Note: the PDK is modified. The flow below ran on IHP SG13G2 with a modified .lib file, in which the cells' delays, pin capacitances and power were randomly rescaled. The results are therefore not those of the original IHP SG13G2. The other PDK files (.lef, .gds, wire RC) are unchanged.

--- src/rtl/clk_div_prog_if.sv ---
// Control/status bundle for the programmable clock-enable divider.
// The master side drives enables, ratios and strobes; the slave side
// (the divider) returns the divided clocks, ticks and pending flags.
interface clk_div_prog_if #(
    parameter int CNT_W  = 8,
    parameter int NUM_CH = 2
);
    logic [NUM_CH-1:0]       en;
    logic [NUM_CH*CNT_W-1:0] div_in;
    logic                    div_load;
    logic                    sync;
    logic [NUM_CH-1:0]       clk_out;
    logic [NUM_CH-1:0]       tick;
    logic [NUM_CH-1:0]       div_pending;

    modport master (
        output en, div_in, div_load, sync,
        input  clk_out, tick, div_pending
    );

    modport slave (
        input  en, div_in, div_load, sync,
        output clk_out, tick, div_pending
    );
endinterface

--- src/rtl/clk_div_prog.sv ---
// Multi-channel programmable clock-enable divider.
// Each channel counts 0..D-1, drives a registered near-50% divided clock
// and a one-cycle tick on every rising edge of it. New ratios land in a
// shadow register and only take effect at a period boundary, on sync,
// or while the channel is disabled, so no runt or stretched pulse occurs.

// One divider channel. All outputs come straight from flops.
module clk_div_prog_ch #(
    parameter int CNT_W       = 8,
    parameter int DEFAULT_DIV = 6   // must be >= 2
) (
    input  logic             clk,
    input  logic             reset,
    input  logic             en_i,
    input  logic             sync_i,
    input  logic             load_i,
    input  logic [CNT_W-1:0] div_i,
    output logic             clk_out_o,
    output logic             tick_o,
    output logic             pending_o
);
    localparam logic [CNT_W-1:0] DEF = CNT_W'(DEFAULT_DIV);
    localparam logic [CNT_W-1:0] ONE = CNT_W'(1);
    localparam logic [CNT_W-1:0] TWO = CNT_W'(2);

    logic [CNT_W-1:0] div_q, div_d;      // active ratio D
    logic [CNT_W-1:0] shadow_q, shadow_d;
    logic [CNT_W-1:0] cnt_q, cnt_d;
    logic             pend_q, pend_d;
    logic             clk_out_q, clk_out_d;
    logic             tick_q, tick_d;

    logic [CNT_W-1:0] load_val;
    logic [CNT_W-1:0] shadow_eff;
    logic [CNT_W-1:0] div_apply;
    logic [CNT_W-1:0] cnt_inc;
    logic [CNT_W-1:0] high_len;
    logic             pend_eff;
    logic             wrap;

    // Next-state: a load on this edge is visible to any apply on this edge,
    // so load+sync and load-on-wrap both take the new ratio immediately.
    always_comb begin
        load_val   = (div_i < TWO) ? TWO : div_i;
        shadow_eff = load_i ? load_val : shadow_q;
        pend_eff   = load_i | pend_q;
        div_apply  = pend_eff ? shadow_eff : div_q;
        wrap       = (cnt_q == div_q - ONE);
        cnt_inc    = cnt_q + ONE;
        high_len   = div_q - (div_q >> 1);

        div_d      = div_q;
        shadow_d   = shadow_eff;
        pend_d     = pend_eff;
        cnt_d      = cnt_q;
        clk_out_d  = clk_out_q;
        tick_d     = 1'b0;

        if (!en_i) begin
            // Park one count before wrap so the first enabled edge starts
            // a fresh full period with tick.
            div_d     = div_apply;
            pend_d    = 1'b0;
            cnt_d     = div_apply - ONE;
            clk_out_d = 1'b0;
        end else if (sync_i || wrap) begin
            // Count 0 is always inside the high phase (H >= 1 for D >= 2),
            // so the new period's first output is high whatever D becomes.
            div_d     = div_apply;
            pend_d    = 1'b0;
            cnt_d     = '0;
            clk_out_d = 1'b1;
            tick_d    = 1'b1;
        end else begin
            cnt_d     = cnt_inc;
            clk_out_d = (cnt_inc < high_len);
        end
    end

    // State registers with synchronous reset.
    always_ff @(posedge clk) begin
        if (reset) begin
            div_q     <= DEF;
            shadow_q  <= DEF;
            cnt_q     <= DEF - ONE;
            pend_q    <= 1'b0;
            clk_out_q <= 1'b0;
            tick_q    <= 1'b0;
        end else begin
            div_q     <= div_d;
            shadow_q  <= shadow_d;
            cnt_q     <= cnt_d;
            pend_q    <= pend_d;
            clk_out_q <= clk_out_d;
            tick_q    <= tick_d;
        end
    end

    assign clk_out_o = clk_out_q;
    assign tick_o    = tick_q;
    assign pending_o = pend_q;
endmodule

// Top: one channel instance per lane, sharing the load and sync strobes.
module clk_div_prog #(
    parameter int CNT_W       = 8,
    parameter int NUM_CH      = 2,
    parameter int DEFAULT_DIV = 6
) (
    input  logic           clk,
    input  logic           reset,
    clk_div_prog_if.slave  bus
);
    logic [NUM_CH-1:0][CNT_W-1:0] div_in_w;
    logic [NUM_CH-1:0]            clk_out_w;
    logic [NUM_CH-1:0]            tick_w;
    logic [NUM_CH-1:0]            pend_w;

    assign div_in_w = bus.div_in;

    for (genvar ch = 0; ch < NUM_CH; ch++) begin : g_ch
        clk_div_prog_ch #(
            .CNT_W       (CNT_W),
            .DEFAULT_DIV (DEFAULT_DIV)
        ) u_ch (
            .clk       (clk),
            .reset     (reset),
            .en_i      (bus.en[ch]),
            .sync_i    (bus.sync),
            .load_i    (bus.div_load),
            .div_i     (div_in_w[ch]),
            .clk_out_o (clk_out_w[ch]),
            .tick_o    (tick_w[ch]),
            .pending_o (pend_w[ch])
        );
    end

    assign bus.clk_out     = clk_out_w;
    assign bus.tick        = tick_w;
    assign bus.div_pending = pend_w;
endmodule
--- src/flat_wrapper.sv ---
// flat-port wrapper written by rule: the top's interface ports become plain ports
module clk_div_prog_flat 
#(
    parameter int CNT_W       = 8,
    parameter int NUM_CH      = 2,
    parameter int DEFAULT_DIV = 6
)
  (clk, reset, bus_en, bus_div_in, bus_div_load, bus_sync, bus_clk_out, bus_tick, bus_div_pending);
  clk_div_prog_if #(.CNT_W(CNT_W), .NUM_CH(NUM_CH)) bus_i ();
  input  logic clk;
  input  logic reset;
  input wire logic [$bits(bus_i.en)-1:0] bus_en;
  input wire logic [$bits(bus_i.div_in)-1:0] bus_div_in;
  input wire logic [$bits(bus_i.div_load)-1:0] bus_div_load;
  input wire logic [$bits(bus_i.sync)-1:0] bus_sync;
  output wire logic [$bits(bus_i.clk_out)-1:0] bus_clk_out;
  output wire logic [$bits(bus_i.tick)-1:0] bus_tick;
  output wire logic [$bits(bus_i.div_pending)-1:0] bus_div_pending;
  assign bus_i.en = bus_en;
  assign bus_i.div_in = bus_div_in;
  assign bus_i.div_load = bus_div_load;
  assign bus_i.sync = bus_sync;
  assign bus_clk_out = bus_i.clk_out;
  assign bus_tick = bus_i.tick;
  assign bus_div_pending = bus_i.div_pending;
  clk_div_prog #(.CNT_W(CNT_W), .NUM_CH(NUM_CH), .DEFAULT_DIV(DEFAULT_DIV)) u_core (.clk(clk), .reset(reset), .bus(bus_i));
endmodule
--- config.mk ---
export PLATFORM = ihp-sg13g2
export DESIGN_NAME = clk_div_prog_flat
export DESIGN_NICKNAME = d
export VERILOG_FILES = /design/src/rtl/clk_div_prog_if.sv /design/src/rtl/clk_div_prog.sv /design/src/flat_wrapper.sv
export SDC_FILE = /design/constraint.sdc
export NUM_CORES = 1
export LEC_CHECK = 0
export ABC_CLOCK_PERIOD_IN_PS = 1800
export BUFFER_PORTS_ARGS = -buffer_cell sg13g2_buf_1
export CAP_MARGIN = 20
export CORE_ASPECT_RATIO = 0.9
export CORE_MARGIN = 24
export CORE_UTILIZATION = 60
export DETAILED_ROUTE_END_ITERATION = 12
export LIB_FILES = /design/modified/sg13g2_stdcell_typ_1p20V_25C.lib
export PLACE_DENSITY = 0.8
export SLEW_MARGIN = 10
export SYNTH_ARGS = -nofsm -noshare
export SYNTH_HDL_FRONTEND = slang
export SYNTH_HIERARCHICAL = 1
export SYNTH_SLANG_ARGS = --single-unit
--- constraint.sdc ---
create_clock -name clk -period 1.8 [get_ports clk]
set_input_delay 0.36 -clock clk [delete_from_list [all_inputs] [get_ports clk]]
set_output_delay 0.36 -clock clk [all_outputs]
set_load 0.02 [all_outputs]
--- ihp-sg13g2_excerpts/config.mk ---
# Some lines of ihp-sg13g2/config.mk
# A value set with ?= is a default, which the design's own settings replace.
export DONT_USE_CELLS += \
sg13g2_lgcp_1 \
sg13g2_sighold \
sg13g2_slgcp_1 \
sg13g2_dfrbp_2
export MIN_ROUTING_LAYER    ?= Metal2
export MAX_ROUTING_LAYER    ?= Metal5
--- ihp-sg13g2_excerpts/tech.lef ---
# Some lines of ihp-sg13g2/lef/sg13g2_tech.lef
LAYER Metal2
  TYPE ROUTING ;
  DIRECTION VERTICAL ;
  PITCH 0.48 ;
  WIDTH 0.20 ;
END Metal2
LAYER Metal3
  TYPE ROUTING ;
  DIRECTION HORIZONTAL ;
  PITCH 0.42 ;
  WIDTH 0.20 ;
END Metal3
LAYER Metal4
  TYPE ROUTING ;
  DIRECTION VERTICAL ;
  PITCH 0.48 ;
  WIDTH 0.20 ;
END Metal4
LAYER Metal5
  TYPE ROUTING ;
  DIRECTION HORIZONTAL ;
  PITCH 0.42 ;
  WIDTH 0.20 ;
END Metal5
# Some lines of ihp-sg13g2/lef/sg13g2_stdcell.lef
SITE CoreSite
  CLASS CORE ;
  SIZE 0.48 BY 3.78 ;
END CoreSite
--- ihp-sg13g2_excerpts/setRC.tcl ---
# Some lines of ihp-sg13g2/setRC.tcl
# Resistance in kohm and capacitance in pF, per um of wire. Final timing uses extracted values instead.
set_layer_rc -layer Metal2 -resistance 2.53519E-03 -capacitance 1.69121E-04
set_layer_rc -layer Metal3 -resistance 1.54329E-03 -capacitance 1.82832E-04
set_layer_rc -layer Metal4 -resistance 6.31424E-04 -capacitance 1.66454E-04
set_layer_rc -layer Metal5 -resistance 6.84051E-04 -capacitance 8.57431E-05
set_wire_rc -signal -resistance 2.07259E-03 -capacitance 1.73072E-04
set_wire_rc -clock -resistance 2.48603E-03 -capacitance 1.44812E-04
--- ihp-sg13g2_excerpts/modified/cells.lib ---
/* modified .lib: these are not the original PDK's values */
/* Excerpt of the modified library that the flow read. It holds, for a selection of cell families,
   the type with the most instances after synthesis (run 1). It also covers part of the worst setup
   path after synthesis (run 1). Delay tables are given for some arcs of that path, cut to the rows
   and columns near its slews and loads. Where several tables fit an arc's edges, the slowest sets
   its delay; tables that set no delay on this path are left out. Further tables are examples, with
   their first few index points only. Other cells, attributes and tables are omitted. */
/* /design/modified/sg13g2_stdcell_typ_1p20V_25C.lib (modified) */
library (sg13g2_stdcell_typ_1p20V_25C) {
  delay_model : table_lookup;
  capacitive_load_unit (1,pf);
  leakage_power_unit : "1pW";
  time_unit : "1ns";
  voltage_unit : "1V";
  nom_voltage : 1.2;
  power_lut_template (POWER_7x7ds1) {
    variable_1 : input_transition_time;
    variable_2 : total_output_net_capacitance;
  }
  lu_table_template (TIMING_DELAY_7x7ds1) {
    variable_1 : input_net_transition;
    variable_2 : total_output_net_capacitance;
  }
  power_lut_template (passive_POWER_7x1ds1) {
    variable_1 : input_transition_time;
  }
  cell (sg13g2_a21o_1) {
    area : 12.7008;
    pin (X) {
      direction : "output";
      function : "((A1*A2)+B1)";
      max_capacitance : 0.3;
      timing () {
        related_pin : "B1";
        timing_sense : positive_unate;
        timing_type : combinational;
        when : "(A1 * !A2)";
        cell_fall (TIMING_DELAY_7x7ds1) {
          index_1 ("0.0186, 0.0966");
          index_2 ("0.001, 0.0234, 0.039");
          values ( \
            "0.137915, 0.236772, 0.291773", \
            "0.187502, 0.286929, 0.342416" \
          );
        }
      }
    }
    pin (A1) {
      direction : "input";
      capacitance : 0.00206536;
      rise_capacitance : 0.00205958;
      fall_capacitance : 0.00207114;
    }
    pin (A2) {
      direction : "input";
      capacitance : 0.00213358;
      rise_capacitance : 0.00216706;
      fall_capacitance : 0.00210009;
    }
    pin (B1) {
      direction : "input";
      capacitance : 0.00200004;
      rise_capacitance : 0.00204893;
      fall_capacitance : 0.00195116;
    }
  }
  cell (sg13g2_a21oi_1) {
    area : 9.072;
    cell_leakage_power : 113.332;
    pin (Y) {
      direction : "output";
      function : "!((A1*A2)+B1)";
      max_capacitance : 0.3;
    }
    pin (A1) {
      direction : "input";
      capacitance : 0.00229058;
      rise_capacitance : 0.0022693;
      fall_capacitance : 0.00231186;
    }
    pin (A2) {
      direction : "input";
      capacitance : 0.00231761;
      rise_capacitance : 0.00235282;
      fall_capacitance : 0.0022824;
    }
    pin (B1) {
      direction : "input";
      capacitance : 0.0021875;
      rise_capacitance : 0.00224109;
      fall_capacitance : 0.00213392;
    }
  }
  cell (sg13g2_and2_1) {
    area : 9.072;
    cell_leakage_power : 227.056;
    pin (X) {
      direction : "output";
      function : "(A*B)";
      max_capacitance : 0.3;
      timing () {
        related_pin : "B";
        timing_sense : positive_unate;
        timing_type : combinational;
        cell_rise (TIMING_DELAY_7x7ds1) {
          index_1 ("0.0186, 0.0966");
          index_2 ("0.001, 0.0234");
          values ( \
            "0.0609434, 0.120148", \
            "0.0875325, 0.147416" \
          );
        }
      }
    }
    pin (A) {
      direction : "input";
      capacitance : 0.00195777;
      rise_capacitance : 0.00195916;
      fall_capacitance : 0.00195637;
    }
    pin (B) {
      direction : "input";
      capacitance : 0.00195281;
      rise_capacitance : 0.00199391;
      fall_capacitance : 0.00191171;
    }
  }
  cell (sg13g2_buf_1) {
    area : 7.2576;
    cell_leakage_power : 127.968;
    pin (X) {
      direction : "output";
      function : "A";
      max_capacitance : 0.3;
    }
    pin (A) {
      direction : "input";
      capacitance : 0.00194652;
      rise_capacitance : 0.00197175;
      fall_capacitance : 0.00192128;
    }
  }
  cell (sg13g2_buf_4) {
    area : 14.5152;
    pin (X) {
      direction : "output";
      function : "A";
      max_capacitance : 1.2;
      timing () {
        related_pin : "A";
        timing_sense : positive_unate;
        timing_type : combinational;
        cell_fall (TIMING_DELAY_7x7ds1) {
          index_1 ("0.0186, 0.0966");
          index_2 ("0.001, 0.0936");
          values ( \
            "0.0668157, 0.135511", \
            "0.106834, 0.176609" \
          );
        }
      }
    }
    pin (A) {
      direction : "input";
      capacitance : 0.00318385;
      rise_capacitance : 0.00331891;
      fall_capacitance : 0.00304879;
    }
  }
  cell (sg13g2_dfrbpq_1) {
    area : 48.9888;
    cell_leakage_power : 433.939;
    pin (Q) {
      direction : "output";
      function : "IQ";
      max_capacitance : 0.3;
      timing () {
        related_pin : "CLK";
        timing_sense : non_unate;
        timing_type : rising_edge;
        cell_fall (TIMING_DELAY_7x7ds1) {
          index_1 ("0.0186, 0.0966");
          index_2 ("0.001, 0.0234");
          values ( \
            "0.188228, 0.255124", \
            "0.234111, 0.301161" \
          );
        }
      }
    }
    pin (CLK) {
      direction : "input";
      capacitance : 0.00196647;
      rise_capacitance : 0.00210824;
      fall_capacitance : 0.00180108;
      internal_power () {
        rise_power (passive_POWER_7x1ds1) {
          index_1 ("0.0186, 0.0966");
          values ( \
            "0.0187796, 0.0181228" \
          );
        }
      }
    }
    pin (D) {
      direction : "input";
      capacitance : 0.00100793;
      rise_capacitance : 0.00100077;
      fall_capacitance : 0.0010151;
    }
    pin (RESET_B) {
      direction : "input";
      capacitance : 0.00361153;
      rise_capacitance : 0.00361858;
      fall_capacitance : 0.00360565;
    }
    ff (IQ,IQN) {
      clear : "RESET_B'";
      clocked_on : "CLK";
      next_state : "D";
    }
  }
  cell (sg13g2_inv_1) {
    area : 5.4432;
    cell_leakage_power : 86.3144;
    pin (Y) {
      direction : "output";
      function : "!(A)";
      max_capacitance : 0.3;
      timing () {
        related_pin : "A";
        timing_sense : negative_unate;
        timing_type : combinational;
        cell_rise (TIMING_DELAY_7x7ds1) {
          index_1 ("0.0186, 0.0966, 0.174");
          index_2 ("0.001, 0.0234");
          values ( \
            "0.0234438, 0.0967825", \
            "0.0454101, 0.145212", \
            "0.0563836, 0.183574" \
          );
        }
      }
    }
    pin (A) {
      direction : "input";
      capacitance : 0.00235131;
      rise_capacitance : 0.00239374;
      fall_capacitance : 0.00230888;
    }
  }
  cell (sg13g2_mux2_1) {
    area : 18.144;
    cell_leakage_power : 342.411;
    pin (X) {
      direction : "output";
      function : "(!S*A0)+(S*A1)";
      max_capacitance : 0.3;
      timing () {
        related_pin : "S";
        timing_sense : negative_unate;
        timing_type : combinational;
        when : "(A0 * !A1)";
        cell_rise (TIMING_DELAY_7x7ds1) {
          index_1 ("0.0186, 0.0966, 0.174");
          index_2 ("0.001, 0.0234");
          values ( \
            "0.0901384, 0.144147", \
            "0.116113, 0.170203", \
            "0.132267, 0.186337" \
          );
        }
      }
      internal_power () {
        related_pin : "S";
        rise_power (POWER_7x7ds1) {
          index_1 ("0.0186, 0.0966, 0.174");
          index_2 ("0.001, 0.0234");
          values ( \
            "0.015612, 0.0162667", \
            "0.0154549, 0.0160764", \
            "0.0154013, 0.0159009" \
          );
        }
      }
    }
    pin (A0) {
      direction : "input";
      capacitance : 0.0020298;
      rise_capacitance : 0.0020608;
      fall_capacitance : 0.0019988;
    }
    pin (A1) {
      direction : "input";
      capacitance : 0.00210577;
      rise_capacitance : 0.00213664;
      fall_capacitance : 0.00207489;
    }
    pin (S) {
      direction : "input";
      capacitance : 0.00368673;
      rise_capacitance : 0.00372051;
      fall_capacitance : 0.00365294;
    }
  }
  cell (sg13g2_nand2_1) {
    area : 7.2576;
    cell_leakage_power : 109.682;
    pin (Y) {
      direction : "output";
      function : "!(A*B)";
      max_capacitance : 0.3;
      timing () {
        related_pin : "A";
        timing_sense : negative_unate;
        timing_type : combinational;
        cell_rise (TIMING_DELAY_7x7ds1) {
          index_1 ("0.0186, 0.0966");
          index_2 ("0.001, 0.0234");
          values ( \
            "0.0193103, 0.0738313", \
            "0.0371498, 0.110086" \
          );
        }
      }
      internal_power () {
        related_pin : "B";
        rise_power (POWER_7x7ds1) {
          index_1 ("0.0186, 0.0966");
          index_2 ("0.001, 0.0234, 0.039");
          values ( \
            "0.00170715, 0.00183627, 0.00181467", \
            "0.00157364, 0.00171714, 0.00172169" \
          );
        }
      }
    }
    pin (A) {
      direction : "input";
      capacitance : 0.00193357;
      rise_capacitance : 0.00196152;
      fall_capacitance : 0.00190563;
    }
    pin (B) {
      direction : "input";
      capacitance : 0.00199534;
      rise_capacitance : 0.00207434;
      fall_capacitance : 0.00191633;
    }
  }
  cell (sg13g2_nor2_1) {
    area : 7.2576;
    cell_leakage_power : 84.582;
    pin (Y) {
      direction : "output";
      function : "!(A+B)";
      max_capacitance : 0.3;
    }
    pin (A) {
      direction : "input";
      capacitance : 0.0026758;
      rise_capacitance : 0.00265072;
      fall_capacitance : 0.00270088;
    }
    pin (B) {
      direction : "input";
      capacitance : 0.00256877;
      rise_capacitance : 0.00263364;
      fall_capacitance : 0.0025039;
    }
  }
  cell (sg13g2_nor4_2) {
    area : 21.7728;
    pin (Y) {
      direction : "output";
      function : "!(A+B+C+D)";
      max_capacitance : 0.6;
      timing () {
        related_pin : "A";
        timing_sense : negative_unate;
        timing_type : combinational;
        cell_rise (TIMING_DELAY_7x7ds1) {
          index_1 ("0.0186, 0.0966");
          index_2 ("0.001, 0.0468");
          values ( \
            "0.161246, 0.559865", \
            "0.198157, 0.597574" \
          );
        }
      }
    }
    pin (A) {
      direction : "input";
      capacitance : 0.00506781;
      rise_capacitance : 0.00500927;
      fall_capacitance : 0.00512635;
    }
    pin (B) {
      direction : "input";
      capacitance : 0.0050311;
      rise_capacitance : 0.00501583;
      fall_capacitance : 0.00504636;
    }
    pin (C) {
      direction : "input";
      capacitance : 0.00499141;
      rise_capacitance : 0.00501613;
      fall_capacitance : 0.00496669;
    }
    pin (D) {
      direction : "input";
      capacitance : 0.00486989;
      rise_capacitance : 0.00503244;
      fall_capacitance : 0.00470735;
    }
  }
  cell (sg13g2_o21ai_1) {
    area : 9.072;
    cell_leakage_power : 172.23;
    pin (Y) {
      direction : "output";
      function : "!((A1+A2)*B1)";
      max_capacitance : 0.3;
      timing () {
        related_pin : "A1";
        timing_sense : negative_unate;
        timing_type : combinational;
        cell_rise (TIMING_DELAY_7x7ds1) {
          index_1 ("0.0186, 0.0966, 0.174");
          index_2 ("0.001, 0.0234, 0.039");
          values ( \
            "0.0995938, 0.333204, 0.493166", \
            "0.142069, 0.381488, 0.541871", \
            "0.169687, 0.42281, 0.583781" \
          );
        }
      }
    }
    pin (A1) {
      direction : "input";
      capacitance : 0.00222522;
      rise_capacitance : 0.00228636;
      fall_capacitance : 0.00216409;
    }
    pin (A2) {
      direction : "input";
      capacitance : 0.0022048;
      rise_capacitance : 0.00232818;
      fall_capacitance : 0.00208142;
    }
    pin (B1) {
      direction : "input";
      capacitance : 0.00211836;
      rise_capacitance : 0.00217775;
      fall_capacitance : 0.00205896;
    }
  }
  cell (sg13g2_or2_1) {
    area : 9.072;
    cell_leakage_power : 98.8097;
    pin (X) {
      direction : "output";
      function : "(A+B)";
      max_capacitance : 0.3;
      timing () {
        related_pin : "A";
        timing_sense : positive_unate;
        timing_type : combinational;
        cell_rise (TIMING_DELAY_7x7ds1) {
          index_1 ("0.0186, 0.0966");
          index_2 ("0.001, 0.0234");
          values ( \
            "0.045657, 0.0990962", \
            "0.0757596, 0.129623" \
          );
        }
      }
    }
    pin (A) {
      direction : "input";
      capacitance : 0.00199969;
      rise_capacitance : 0.00199203;
      fall_capacitance : 0.00200733;
    }
    pin (B) {
      direction : "input";
      capacitance : 0.00186067;
      rise_capacitance : 0.00190266;
      fall_capacitance : 0.00181867;
    }
  }
  cell (sg13g2_tiehi) {
    area : 7.2576;
    cell_leakage_power : 66.776;
    pin (L_HI) {
      direction : "output";
      function : "1";
    }
  }
  cell (sg13g2_xnor2_1) {
    area : 14.5152;
    cell_leakage_power : 251.249;
    pin (Y) {
      direction : "output";
      function : "!(A^B)";
      max_capacitance : 0.3;
      timing () {
        related_pin : "A";
        timing_sense : non_unate;
        timing_type : combinational;
        cell_rise (TIMING_DELAY_7x7ds1) {
          index_1 ("0.0186, 0.0966");
          index_2 ("0.001, 0.0234, 0.039");
          values ( \
            "0.0489565, 0.167773, 0.248712", \
            "0.073744, 0.196725, 0.277991" \
          );
        }
      }
    }
    pin (A) {
      direction : "input";
      capacitance : 0.00522826;
      rise_capacitance : 0.00525913;
      fall_capacitance : 0.0051974;
    }
    pin (B) {
      direction : "input";
      capacitance : 0.00473213;
      rise_capacitance : 0.00475194;
      fall_capacitance : 0.00471232;
    }
  }
}
# results with the modified .lib
---- Use of the excerpt's cells after synthesis (run 1) ----
cells by type
  cell              count  area (um^2)
  nand2_1           66     479.0
  dfrbpq_1          54     2645.4
  a21oi_1           50     453.6
  nor2_1            42     304.8
  o21ai_1           36     326.6
  mux2_1            34     616.9
  buf_1             34     246.8
  inv_1             26     141.5
  xnor2_1           22     319.3
  and2_1            14     127.0
  or2_1             8      72.6
  nor4_2            4      87.1
  a21o_1            4      50.8
  buf_4             2      29.0
  tiehi             2      14.5
  other types (16)  152    1727.0
  total             550    7642.0

---- Cell delays on the worst setup path before layout (run 1) ----
OpenSTA, ideal clock, no wires.
start of the path
  kind .................................... register -> register
  clock arrival at the launching flip-flop .. 0.0000 ns
arc by arc
  cell      arc       transitions   slew at the input (ns)  fanout  load capacitance (pF)  arc delay (ns)
  dfrbpq_1  CLK -> Q  rise -> fall  0.0000                  1       0.0072                 0.1959
  buf_8     A -> X    fall -> fall  0.0395                  10      0.0238                 0.0867
  nor4_2    C -> Y    fall -> rise  0.0269                  3       0.0081                 0.1979
  a21oi_1   A1 -> Y   rise -> fall  0.1942                  1       0.0020                 0.1464
  a21o_1    B1 -> X   fall -> fall  0.0960                  1       0.0051                 0.2055
  nor4_2    A -> Y    fall -> rise  0.0530                  5       0.0155                 0.3042
  nor3_2    C -> Y    rise -> fall  0.2830                  2       0.0054                 0.1105
  buf_4     A -> X    fall -> fall  0.0860                  10      0.0309                 0.1238
  mux2_1    S -> X    fall -> rise  0.0428                  1       0.0020                 0.1006
  and2_1    B -> X    rise -> rise  0.0249                  1       0.0010                 0.0631
end of the path
  data arrival time ....................... 1.5347 ns
  data required time ...................... 1.6594 ns
  path slack .............................. 0.1247 ns

# results with the modified .lib
==> impl_metrics.env, run 1 <==
export IMPL_outcome="complete, but fails checks"
export IMPL_failing_checks="setup timing"
export IMPL_worstPathRequired_ns=1.86
export IMPL_worstHoldPathCells=3
export IMPL_max_h_tree_level=3
export IMPL_design_area_um2=9080
export IMPL_critical_path_reg2reg_endpoint="u_core/g_ch[1].u_ch/cnt_q[3]"
export IMPL_wl_metal3_um=8030
export IMPL_syn_cell_area_um2=7640
export IMPL_drt_total_wl_um=17000
export IMPL_gpl_final_weighted_congestion=0.499
export IMPL_finalWorstSetupSlack_ns=-0.118
export IMPL_slew_limit_fails=0
export IMPL_clockBufferDepth=2
export IMPL_fillerInstances=558
export IMPL_design_die_area_um2=25900
export IMPL_power_per_cell_area_nw_per_um2=445
export IMPL_whs_endpoint="u_core/g_ch[0].u_ch/shadow_q[5]"
export IMPL_drt_metal2_wl_um=8010
export IMPL_post_synth_inst_count=550
export IMPL_pin_count=28
export IMPL_die_y_um=155
export IMPL_wire_per_inst_um=24.1
export IMPL_drt_iter0_markers=309
export IMPL_hold_class="input port to flip-flop"
export IMPL_synth_mux_area_fraction_pct=8.07
export IMPL_grt_ovfl_total=0
export IMPL_timing_fmax_ghz=0.521
export IMPL_floorplan_initialDensity_pct=63.2
export IMPL_critPathBufInv=5
export IMPL_fin_tns_setup_ns=-0.693
export IMPL_detailroute_wirelength_metal4_um=922
export IMPL_tritoncts_clock_tree="done"
export IMPL_cpPeakStageDelay_ns=0.25
export IMPL_share_of_layout_cells_above_drive_strength_1_pct=11.4
export IMPL_dieWidth_um=167
export IMPL_worstPathMaxFanout=4
export IMPL_area_delta_synth_final_pct=18.9
export IMPL_number_of_detailed_route_iterations_in_the_first_pass=4
export IMPL_setup_worst_path_class="flip-flop to flip-flop"
export IMPL_power_leakage_nw=266
export IMPL_yosysWarningCount=6
export IMPL_yosys_area_top_type_share_pct=34.6
export IMPL_hpwl_um=12400
export IMPL_inserted_clock_buffers=9
export IMPL_worst_r2r_cell_count=12
export IMPL_cts_reportedPaths_clkPinSlew_ns=0.05
export IMPL_clock_latency_on_the_worst_skew_pair_ns=0.25
export IMPL_clock_sinks=54
export IMPL_drc_violations_left=0
export IMPL_num_antenna_cells=0
export IMPL_yosysTopAreaCell="sg13g2_dfrbpq_1"
export IMPL_avg_synthesized_cell_area_um2=13.9
export IMPL_critPathLaunchType="flip-flop"
export IMPL_synth_lib_cells_used_distinct=31
export IMPL_via_count=4439
export IMPL_max_slew_margin_pct=87.7
export IMPL_synth_comb_area_leader="simple AND/OR/NAND/NOR gates"
export IMPL_finalCriticalPeriod_ns=1.92
export IMPL_first_global_vias=4178
export IMPL_timing_rr_start="u_core/g_ch[1].u_ch/div_q[3]"
export IMPL_groute_usage_overall_pct=8.18
export IMPL_hold_viol=0
export IMPL_skew_ns=0.00850
export IMPL_worst_slew_pin_transition_ns=0.308
export IMPL_crit_arrival_ns=1.98
export IMPL_yosys_area_share_simple_pct=28.2
export IMPL_postRouteAntennaNets=0
export IMPL_pins_over_their_fanout_limit=0
export IMPL_synth_xor_area_share_pct=7.98
export IMPL_io_buffer_count=27
export IMPL_drv_max_cap_violation_count=0
export IMPL_placement_cell_area_um2=8520
export IMPL_synthTopCellsByArea="sg13g2_dfrbpq_1 35%, sg13g2_mux2_1 8.1%, sg13g2_nand2_1 6.3%, sg13g2_a21oi_1 5.9%, sg13g2_o21ai_1 4.3%"
export IMPL_postSynth_topFlopCell="sg13g2_dfrbpq_1"
export IMPL_most_common_layout_cells="105 x sg13g2_buf_1, 62 x sg13g2_nand2_1, 54 x sg13g2_tiehi, 50 x sg13g2_dfrbpq_1, 45 x sg13g2_a21oi_1"
export IMPL_core_area_um2=12100
export IMPL_synth_seq_cells=54
export IMPL_route_detailed_vias_per_inst=6.31
export IMPL_layout_cells_most_common="sg13g2_buf_1"
export IMPL_area_fraction_in_compound_gates_after_synthesis_pct=14.7
export IMPL_nWellTaps=0
export IMPL_share_of_the_cycle_needed_by_the_critical_path_after_routing_pct=107
export IMPL_crit_top_cell="sg13g2_buf_1"
export IMPL_slowest_stage="sg13g2_dfrbpq_1"
export IMPL_grt_antenna_before_repair=0
export IMPL_yosysSeqAreaShare_pct=34.6
export IMPL_timing_critical_path_max_delay_family="buffers and inverters"
export IMPL_setup_repair_after_global_routing_missed_its_margin="yes"
export IMPL_setup_violations_final=17
export IMPL_pin_count_of_the_biggest_net_entering_global_routing=9
export IMPL_nNetsFinal=726
export IMPL_peakVddDrop_mv=7.47
export IMPL_final_util_pct=75.1
export IMPL_cp_cell_sequence="nor4_2 -> buf_2 -> buf_1 -> nand3_1 -> mux2_1 -> nor4_2 -> buf_2 -> nor3_2 -> buf_1 -> nand2_2 -> buf_1 -> o21ai_1"
export IMPL_hold_path_startpoint="bus_div_in[5]"
export IMPL_setup_reg_to_reg_worst_slack_ns=-0.12
export IMPL_clock_root_buffer="sg13g2_buf_4"
export IMPL_grt_first_pass_wirelength_um=25200
export IMPL_category_of_the_worst_setup_path_capture_point="flip-flop"
export IMPL_std_cell_rows=27
==> metal layers <==
metal	share of wire, %	vias to the layer above	GRT usage [%]
Metal1	-	2193	-
Metal2	47	2034	18.5
Metal3	47	207	14.6
Metal5	0.14	-	0
Metal4	5.4	5	0
==> metrics by stage <==
step           instances  setup WS [ns]  total power [W]  hold slack [ns]
6_report             704         -0.118          0.00404            0.328
5_1_grt              704         -0.212          0.00415            0.320
2_1_floorplan        602          0.125          0.00336            0.339
3_3_place_gp         676        -0.0154          0.00349            0.352
3_5_place_dp         676         -0.109          0.00351            0.365
4_1_cts              691        0.00422          0.00395            0.319
==> cells in the mapped netlist (4+ instances only) <==
cell type and instances:
sg13g2_nand2_1 66, sg13g2_dfrbpq_1 54, sg13g2_a21oi_1 50, sg13g2_nor2_1 42
sg13g2_o21ai_1 36, sg13g2_buf_1 34, sg13g2_mux2_1 34, sg13g2_inv_1 26
sg13g2_xnor2_1 22, sg13g2_xor2_1 20, sg13g2_nand2b_1 18, sg13g2_nand3_1 18
sg13g2_nor2b_1 18, sg13g2_a221oi_1 14, sg13g2_and2_1 14, sg13g2_nor3_1 14
sg13g2_nor4_1 12, sg13g2_a22oi_1 8, sg13g2_or2_1 8, sg13g2_and4_1 6
sg13g2_nand4_1 6, sg13g2_a21o_1 4, sg13g2_nand3b_1 4, sg13g2_nor2_2 4
sg13g2_nor4_2 4, sg13g2_or4_1 4
==> how the worst max path moves through the flow <==
stage / start / end / slack [ns] / cells past startpoint
after floorplan: u_core/g_ch[0].u_ch/div_q[2] / u_core/g_ch[0].u_ch/div_q[4] / 0.12 / 9
after global routing: u_core/g_ch[1].u_ch/div_q[3] / u_core/g_ch[1].u_ch/cnt_q[1] / -0.21 / 10
after detailed placement: bus_div_in[6] / u_core/g_ch[0].u_ch/cnt_q[6] / -0.11 / 8
after CTS: u_core/g_ch[0].u_ch/div_q[1] / u_core/g_ch[0].u_ch/div_q[3] / 0.004 / 11
after global placement: u_core/g_ch[1].u_ch/div_q[0] / u_core/g_ch[1].u_ch/div_q[3] / -0.02 / 9
final: u_core/g_ch[1].u_ch/div_q[3] / u_core/g_ch[1].u_ch/cnt_q[3] / -0.12 / 12
==> cell families (layout without fill, tap and decap cells) <==
group | after synthesis | in the layout
compound gates | 112 | 112
other cells | 2 | 54
flops | 54 | 54
simple gates | 240 | 240
xor+xnor | 42 | 42
mux | 34 | 34
buf+inv | 66 | 168
==> timing repair <==
action                                  in CTS  in global routing
setup buffers                                4                 14
endpoints found under the setup margin      30                 34
pin swaps                                    6                 14
gates resized for setup                     10                 48
hold buffers                                 0                  0
==> worst reg2reg max path: cells and delay by family, from the launching register on <==
family	cells	stage delay [ns]
AO/OA/AOI/OAI	1	0.16
buffers and inverters	5	0.60
AND/OR/NAND/NOR	5	0.60
multiplexers	1	0.13
flip-flops	1	0.25
==> flip-flops by register name (all words and copies together), names as in the netlist <==
register / count
u_core/g_ch.u_ch/cnt_q: 16
u_core/g_ch.u_ch/div_q: 16
u_core/g_ch.u_ch/shadow_q: 16
u_core/g_ch.u_ch/clk_out_o: 2
u_core/g_ch.u_ch/pending_o: 2
u_core/g_ch.u_ch/tick_o: 2
==> layout make-up <==
cell class	instances	area, um2	area share, %
Timing Repair Buffer	129	1080	11.9
Tie cell	54	392	4.31
Multi-Input combinational cell	428	4660	51.3
Sequential cell	54	2650	29.2
Inverter	28	156	1.72
Clock buffer	11	145	1.60
==> power breakdown <==
part / internal, W / total [W] / switching (W)
Combinational: 0.000362 / 0.000658 / 0.000295
Clock: 0.000231 / 0.000456 / 0.000225
Sequential: 0.00288 / 0.00293 / 0.0000501
(Power assumes the default switching activity.)
==> inputs of run 2 (changes only) <==
BUFFER_PORTS_ARGS = -buffer_cell sg13g2_buf_2   (was -buffer_cell sg13g2_buf_1)
# results with the modified .lib
==> run 2 against run 1 <==
The run still ends with setup timing unresolved. Power shrank 1.0%. Fmax grew 1.6%. Worst hold slack lost 0.0026 ns. Critical path depth shrank 2. Clock power grew 1%. Flip-flop and latch count is the same. Die area is the same. Utilization shrank 1.2 points. Combinational power shrank 5.2%. Design area shrank 1.6%. Final cell count shrank 1.4%. Critical endpoint is now u_core/g_ch[0].u_ch/cnt_q[5]. Largest power group unchanged. Highest routed layer unchanged.
==> impl_metrics.env, run 2 (synthesized netlist as in run 1, its figures left out) <==
export IMPL_outcome="complete, but fails checks"
export IMPL_failing_checks="setup timing"
export IMPL_post_cts_hold_buffer_count=0
export IMPL_critical_path_endpoint="u_core/g_ch[0].u_ch/cnt_q[5]"
export IMPL_hold_class="input port to flip-flop"
export IMPL_power_share_combinational_pct=15.6
export IMPL_drv_max_cap_violation_count=0
export IMPL_most_common_layout_cells="67 x sg13g2_buf_1, 62 x sg13g2_nand2_1, 54 x sg13g2_tiehi, 53 x sg13g2_dfrbpq_1, 52 x sg13g2_buf_2"
export IMPL_drt_total_wl_um=15900
export IMPL_cts_reportedPaths_clkPinSlew_ns=0.05
export IMPL_finalCriticalPeriod_ns=1.89
export IMPL_inserted_clock_buffers=9
export IMPL_top_regs="u_core/g_ch.u_ch/cnt_q (16), u_core/g_ch.u_ch/div_q (16), u_core/g_ch.u_ch/shadow_q (16)"
export IMPL_die_y_um=155
export IMPL_grt_antenna_before_repair=0
export IMPL_share_of_layout_cells_above_drive_strength_1_pct=13.5
export IMPL_power_net_switching_w=0.000554
export IMPL_clock_root_buffer="sg13g2_buf_4"
export IMPL_dieWidth_um=167
export IMPL_internal_power_w=0.00344
export IMPL_core_area_um2=12100
export IMPL_grt_first_pass_wirelength_um=25800
export IMPL_fin_tns_setup_ns=-0.728
export IMPL_nWellTaps=0
export IMPL_count_of_placed_standard_cells_including_taps=668
export IMPL_postRouteAntennaNets=0
export IMPL_pin_count_of_the_biggest_net_entering_global_routing=9
export IMPL_worstPathMaxFanout=3
export IMPL_slew_limit_fails=0
export IMPL_max_h_tree_level=3
export IMPL_number_of_detailed_route_iterations_in_the_first_pass=5
export IMPL_clockBufferDepth=2
export IMPL_skew_ns=0.00741
export IMPL_seq_area_um2=2650
export IMPL_setup_worst_path_class="flip-flop to flip-flop"
export IMPL_setup_repair_after_global_routing_missed_its_margin="yes"
export IMPL_category_of_the_worst_setup_path_capture_point="flip-flop"
export IMPL_crit_arrival_ns=1.98
export IMPL_timing_rr_start="u_core/g_ch[0].u_ch/div_q[0]"
export IMPL_finalWorstSetupSlack_ns=-0.0875
export IMPL_pin_count=28
export IMPL_power_per_cell_area_nw_per_um2=448
export IMPL_seq_power_share_pct=72.9
export IMPL_hold_viol=0
export IMPL_wire_per_inst_um=22.9
export IMPL_drc_violations_left=0
export IMPL_clock_latency_on_the_worst_skew_pair_ns=0.24
export IMPL_power_w=0.00400
export IMPL_multiInputGateArea_um2=4610
export IMPL_io_buffer_count=27
export IMPL_first_global_vias=4265
export IMPL_nNetsFinal=716
export IMPL_area_delta_synth_final_pct=16.9
export IMPL_critical_path_reg2reg_endpoint="u_core/g_ch[0].u_ch/cnt_q[5]"
export IMPL_worstPathRequired_ns=1.89
export IMPL_timing_fmax_ghz=0.530
export IMPL_share_of_the_cycle_needed_by_the_critical_path_after_routing_pct=105
export IMPL_groute_usage_overall_pct=8.39
export IMPL_fillerInstances=558
export IMPL_route_detailed_vias_per_inst=6.07
export IMPL_setup_reg_to_reg_worst_slack_ns=-0.09
export IMPL_hpwl_um=12500
export IMPL_tritoncts_clock_tree="done"
export IMPL_floorplan_initialDensity_pct=63.2
export IMPL_via_count=4211
export IMPL_peakVddDrop_mv=8.40
export IMPL_setup_violations_final=19
export IMPL_hold_path_startpoint="bus_div_in[5]"
export IMPL_fin_hold_ws_ns=0.326
export IMPL_critPathLaunch="u_core/g_ch[0].u_ch/div_q[0]"
export IMPL_worst_slew_pin_transition_ns=0.337
export IMPL_power_leakage_nw=276
export IMPL_design_die_area_um2=25900
export IMPL_drt_iter0_markers=296
export IMPL_final_util_pct=73.8
export IMPL_worst_r2r_cell_count=10
export IMPL_max_slew_margin_pct=86.6
export IMPL_clock_sinks=54
export IMPL_critPathLaunchType="flip-flop"
export IMPL_switching_share_of_total_power_pct=13.9
export IMPL_layout_cells_most_common="sg13g2_buf_1"
export IMPL_relative_contribution_of_the_clock_network_to_total_power_pct=11.5
export IMPL_gpl_final_weighted_congestion=0.503
export IMPL_pins_over_their_fanout_limit=0
export IMPL_post_layout_nonfiller_instances=694
export IMPL_num_antenna_cells=0
export IMPL_std_cell_rows=27
export IMPL_grt_ovfl_total=0
==> run 2: through the flow <==
| step | instance area [um2] | worst slack, ns |
|---|---|---|
| detailed placement | 8510 | -0.100 |
| global placement | 8510 | -0.0321 |
| global route | 8930 | -0.201 |
| CTS | 8730 | -0.00678 |
| finish | 8930 | -0.0875 |
| floorplan | 8020 | 0.125 |
==> run 2: timing repair <==
item | CTS | global route
setup buffers | 9 | 7
setup endpoints to repair | 22 | 35
gates resized for setup | 2 | 37
pin swaps | 5 | 11
hold endpoints to repair | 0 | 0
==> run 2: per-layer routing <==
metal   vias to the layer above  global-route usage, %  routed length [um]
Metal4                        4                 0.0524                 530
Metal3                      131                   15.0                7830
Metal5                        -                      0                  53
Metal2                     1901                   18.9                7450
Metal1                     2175                      -                   -
==> run 2: layout make-up <==
cell class	instances	area share (%)
Multi-Input combinational cell	428	51.6
Sequential cell	54	29.6
Timing Repair Buffer	119	11.0
Tie cell	54	4.39
Inverter	28	1.75
Clock buffer	11	1.62
==> run 2: how the worst min path moves through the flow <==
stage | endpoint | slack [ns] | depth (start not counted)
6_report | u_core/g_ch[0].u_ch/shadow_q[5] | 0.33 | 3
5_1_grt | u_core/g_ch[0].u_ch/shadow_q[3] | 0.30 | 3
4_1_cts | u_core/g_ch[0].u_ch/shadow_q[5] | 0.30 | 3
3_5_place_dp | u_core/g_ch[0].u_ch/shadow_q[4] | 0.36 | 2
3_3_place_gp | u_core/g_ch[0].u_ch/shadow_q[5] | 0.35 | 2
2_1_floorplan | u_core/g_ch[0].u_ch/shadow_q[3] | 0.34 | 2
==> run 2: worst max-delay path: stages (launching register included) <==
cell and delay (ns):
sg13g2_dfrbpq_1 0.23, sg13g2_nor4_2 0.26, sg13g2_buf_1 0.14, sg13g2_mux2_1 0.13, sg13g2_a21o_1 0.17, sg13g2_nor4_2 0.31
sg13g2_buf_1 0.16, sg13g2_buf_1 0.09, sg13g2_nor4_2 0.06, sg13g2_a21oi_1 0.12, sg13g2_nor2_1 0.07
==> run 2: power groups by stage <==
stage	sequential (W)	clock (W)	combinational (W)
floorplan	0.00294	0	0.000418
finish	0.00291	0.000461	0.000624
detailed placement	0.00295	0	0.000567
global route	0.00292	0.000513	0.000681
CTS	0.00291	0.000470	0.000580
global placement	0.00295	0	0.000549
==> inputs of run 3 (changes only) <==
SKIP_CTS_REPAIR_TIMING = 1   (was unset)
# results with the modified .lib
==> run 3 against run 2 <==
The run still ends with setup timing unresolved. Clock skew about the same. Fmax increased by 0.66%. Sequential power about the same. Die area unchanged. Combinational power about the same. Flip-flop and latch count unchanged. Sequential share of layout area increased by 0.075 points. Utilization decreased by 0.14 points. Setup slack improved by 0.012 ns. Register-to-register slack about the same.
==> impl_metrics.env, run 3 (synthesized netlist as in run 1, its figures left out) <==
export IMPL_layout_cells_most_common="sg13g2_buf_1"
export IMPL_hpwl_um=12500
export IMPL_power_per_cell_area_nw_per_um2=448
export IMPL_category_of_the_worst_setup_path_capture_point="flip-flop"
export IMPL_gpl_final_weighted_congestion=0.503
export IMPL_detailedPlace_worstSlack_ns=-0.100
export IMPL_grt_ovfl_total=0
export IMPL_clock_root_buffer="sg13g2_buf_4"
export IMPL_cts_reportedPaths_clkPinSlew_ns=0.05
export IMPL_drv_max_cap_violation_count=0
export IMPL_timing_fmax_ghz=0.533
export IMPL_io_buffer_count=27
export IMPL_postRouteAntennaNets=0
export IMPL_hold_viol=0
export IMPL_setup_violations_final=14
export IMPL_setup_worst_path_class="flip-flop to flip-flop"
export IMPL_grt_first_pass_wirelength_um=25600
export IMPL_outcome="complete, but fails checks"
export IMPL_share_of_the_cycle_needed_by_the_critical_path_after_routing_pct=104
export IMPL_fin_hold_ws_ns=0.332
export IMPL_crit_arrival_ns=1.98
export IMPL_power_w=0.00399
export IMPL_placement_cell_area_um2=8510
export IMPL_max_slew_margin_pct=86.7
export IMPL_nNetsFinal=715
export IMPL_worst_slew_pin_transition_ns=0.334
export IMPL_drt_iter0_markers=281
export IMPL_most_common_layout_cells="73 x sg13g2_buf_1, 65 x sg13g2_nand2_1, 54 x sg13g2_tiehi, 52 x sg13g2_dfrbpq_1, 45 x sg13g2_a21oi_1"
export IMPL_route_detailed_vias_per_inst=6.11
export IMPL_drt_total_wl_um=15800
export IMPL_finalCriticalPeriod_ns=1.88
export IMPL_pins_over_their_fanout_limit=0
export IMPL_tritoncts_clock_tree="done"
export IMPL_drc_violations_left=0
export IMPL_num_antenna_cells=0
export IMPL_pin_count_of_the_biggest_net_entering_global_routing=9
export IMPL_final_util_pct=73.7
export IMPL_area_delta_synth_final_pct=16.7
export IMPL_first_global_vias=4235
export IMPL_power_leakage_nw=276
export IMPL_top_regs="u_core/g_ch.u_ch/cnt_q (16), u_core/g_ch.u_ch/div_q (16), u_core/g_ch.u_ch/shadow_q (16)"
export IMPL_core_area_um2=12100
export IMPL_design_die_area_um2=25900
export IMPL_dieWidth_um=167
export IMPL_grt_antenna_before_repair=0
export IMPL_max_h_tree_level=3
export IMPL_pin_count=28
export IMPL_design_area_um2=8920
export IMPL_hold_class="input port to flip-flop"
export IMPL_slew_limit_fails=0
export IMPL_wire_per_inst_um=22.8
export IMPL_setup_repair_after_global_routing_missed_its_margin="yes"
export IMPL_die_y_um=155
export IMPL_clock_latency_on_the_worst_skew_pair_ns=0.24
export IMPL_clock_sinks=54
export IMPL_share_of_layout_cells_above_drive_strength_1_pct=12.3
export IMPL_via_count=4232
export IMPL_finalWorstSetupSlack_ns=-0.0752
export IMPL_nWellTaps=0
export IMPL_peakVddDrop_mv=8.44
export IMPL_critPathLaunchType="flip-flop"
export IMPL_failing_checks="setup timing"
export IMPL_worstPathRequired_ns=1.91
export IMPL_worstPathMaxFanout=5
export IMPL_clockBufferDepth=2
export IMPL_number_of_detailed_route_iterations_in_the_first_pass=4
export IMPL_skew_ns=0.00778
export IMPL_inserted_clock_buffers=9
export IMPL_floorplan_initialDensity_pct=63.2
export IMPL_std_cell_rows=27
export IMPL_groute_usage_overall_pct=8.32
==> run 3: changes by cell type in the layout (fill, tap and decap cells not counted), moves of 2 or more <==
cell / change
sg13g2_buf_2: -8
sg13g2_buf_1: +6
sg13g2_nand2_1: +3
sg13g2_nand2_2: -3
sg13g2_a21oi_1: -2
sg13g2_a21oi_2: +2
sg13g2_buf_8: +2
sg13g2_nor4_1: +2
sg13g2_nor4_2: -2
==> run 3: final cells by class <==
cell class              instances  area, um2
clock buffers                  11        145
fillers                       565       3180
inverters                      28        156
multi-input cells             428       4590
flip-flops and latches         54       2650
tie cells                      54        392
repair buffers                118        985
==> run 3: path summary, 6_finish.rpt <==
kind / startpoint / end / slack, ns / cells after the start
max: u_core/g_ch[1].u_ch/div_q[3] / u_core/g_ch[1].u_ch/div_q[7] / -0.08 / 11
min: bus_div_in[5] / u_core/g_ch[0].u_ch/shadow_q[5] / 0.33 / 3
max reg2reg: u_core/g_ch[1].u_ch/div_q[3] / u_core/g_ch[1].u_ch/div_q[7] / -0.08 / 11
min reg2reg: u_core/g_ch[0].u_ch/shadow_q[4] / u_core/g_ch[0].u_ch/shadow_q[4] / 0.37 / 2
==> run 3: critical path, cell delays in order (launching register included) <==
cell and delay, ns:
sg13g2_dfrbpq_1 0.23, sg13g2_nor4_2 0.28, sg13g2_buf_1 0.13, sg13g2_mux2_1 0.12, sg13g2_a21o_1 0.19, sg13g2_nor4_2 0.18, sg13g2_buf_2 0.17, sg13g2_nor3_2 0.08
sg13g2_buf_1 0.10, sg13g2_buf_1 0.09, sg13g2_mux2_1 0.10, sg13g2_and2_1 0.07
==> run 3: through the flow <==
stage / setup TNS (ns) / std cells
3_5_place_dp: -1.10 / 668
5_1_grt: -3.95 / 693
6_report: -0.605 / 693
2_1_floorplan: 0 / 602
4_1_cts: -1.09 / 679
3_3_place_gp: -0.0890 / 668
==> run 3: report_power, final <==
group / internal (W) / switching (W) / total [W]
clock network: 0.000232 / 0.000224 / 0.000456
logic: 0.000343 / 0.000279 / 0.000623
registers: 0.00287 / 0.0000436 / 0.00292
total: 0.00345 / 0.000547 / 0.00399
==> run 3: metal layers <==
metal	vias to the layer above	global-route usage, %	wire length [um]	part of all wire, %
Metal3	146	14.9	7770	49
Metal5	-	0	95	0.60
Metal1	2174	-	-	-
Metal4	9	0.0524	674	4.3
Metal2	1903	18.7	7280	46
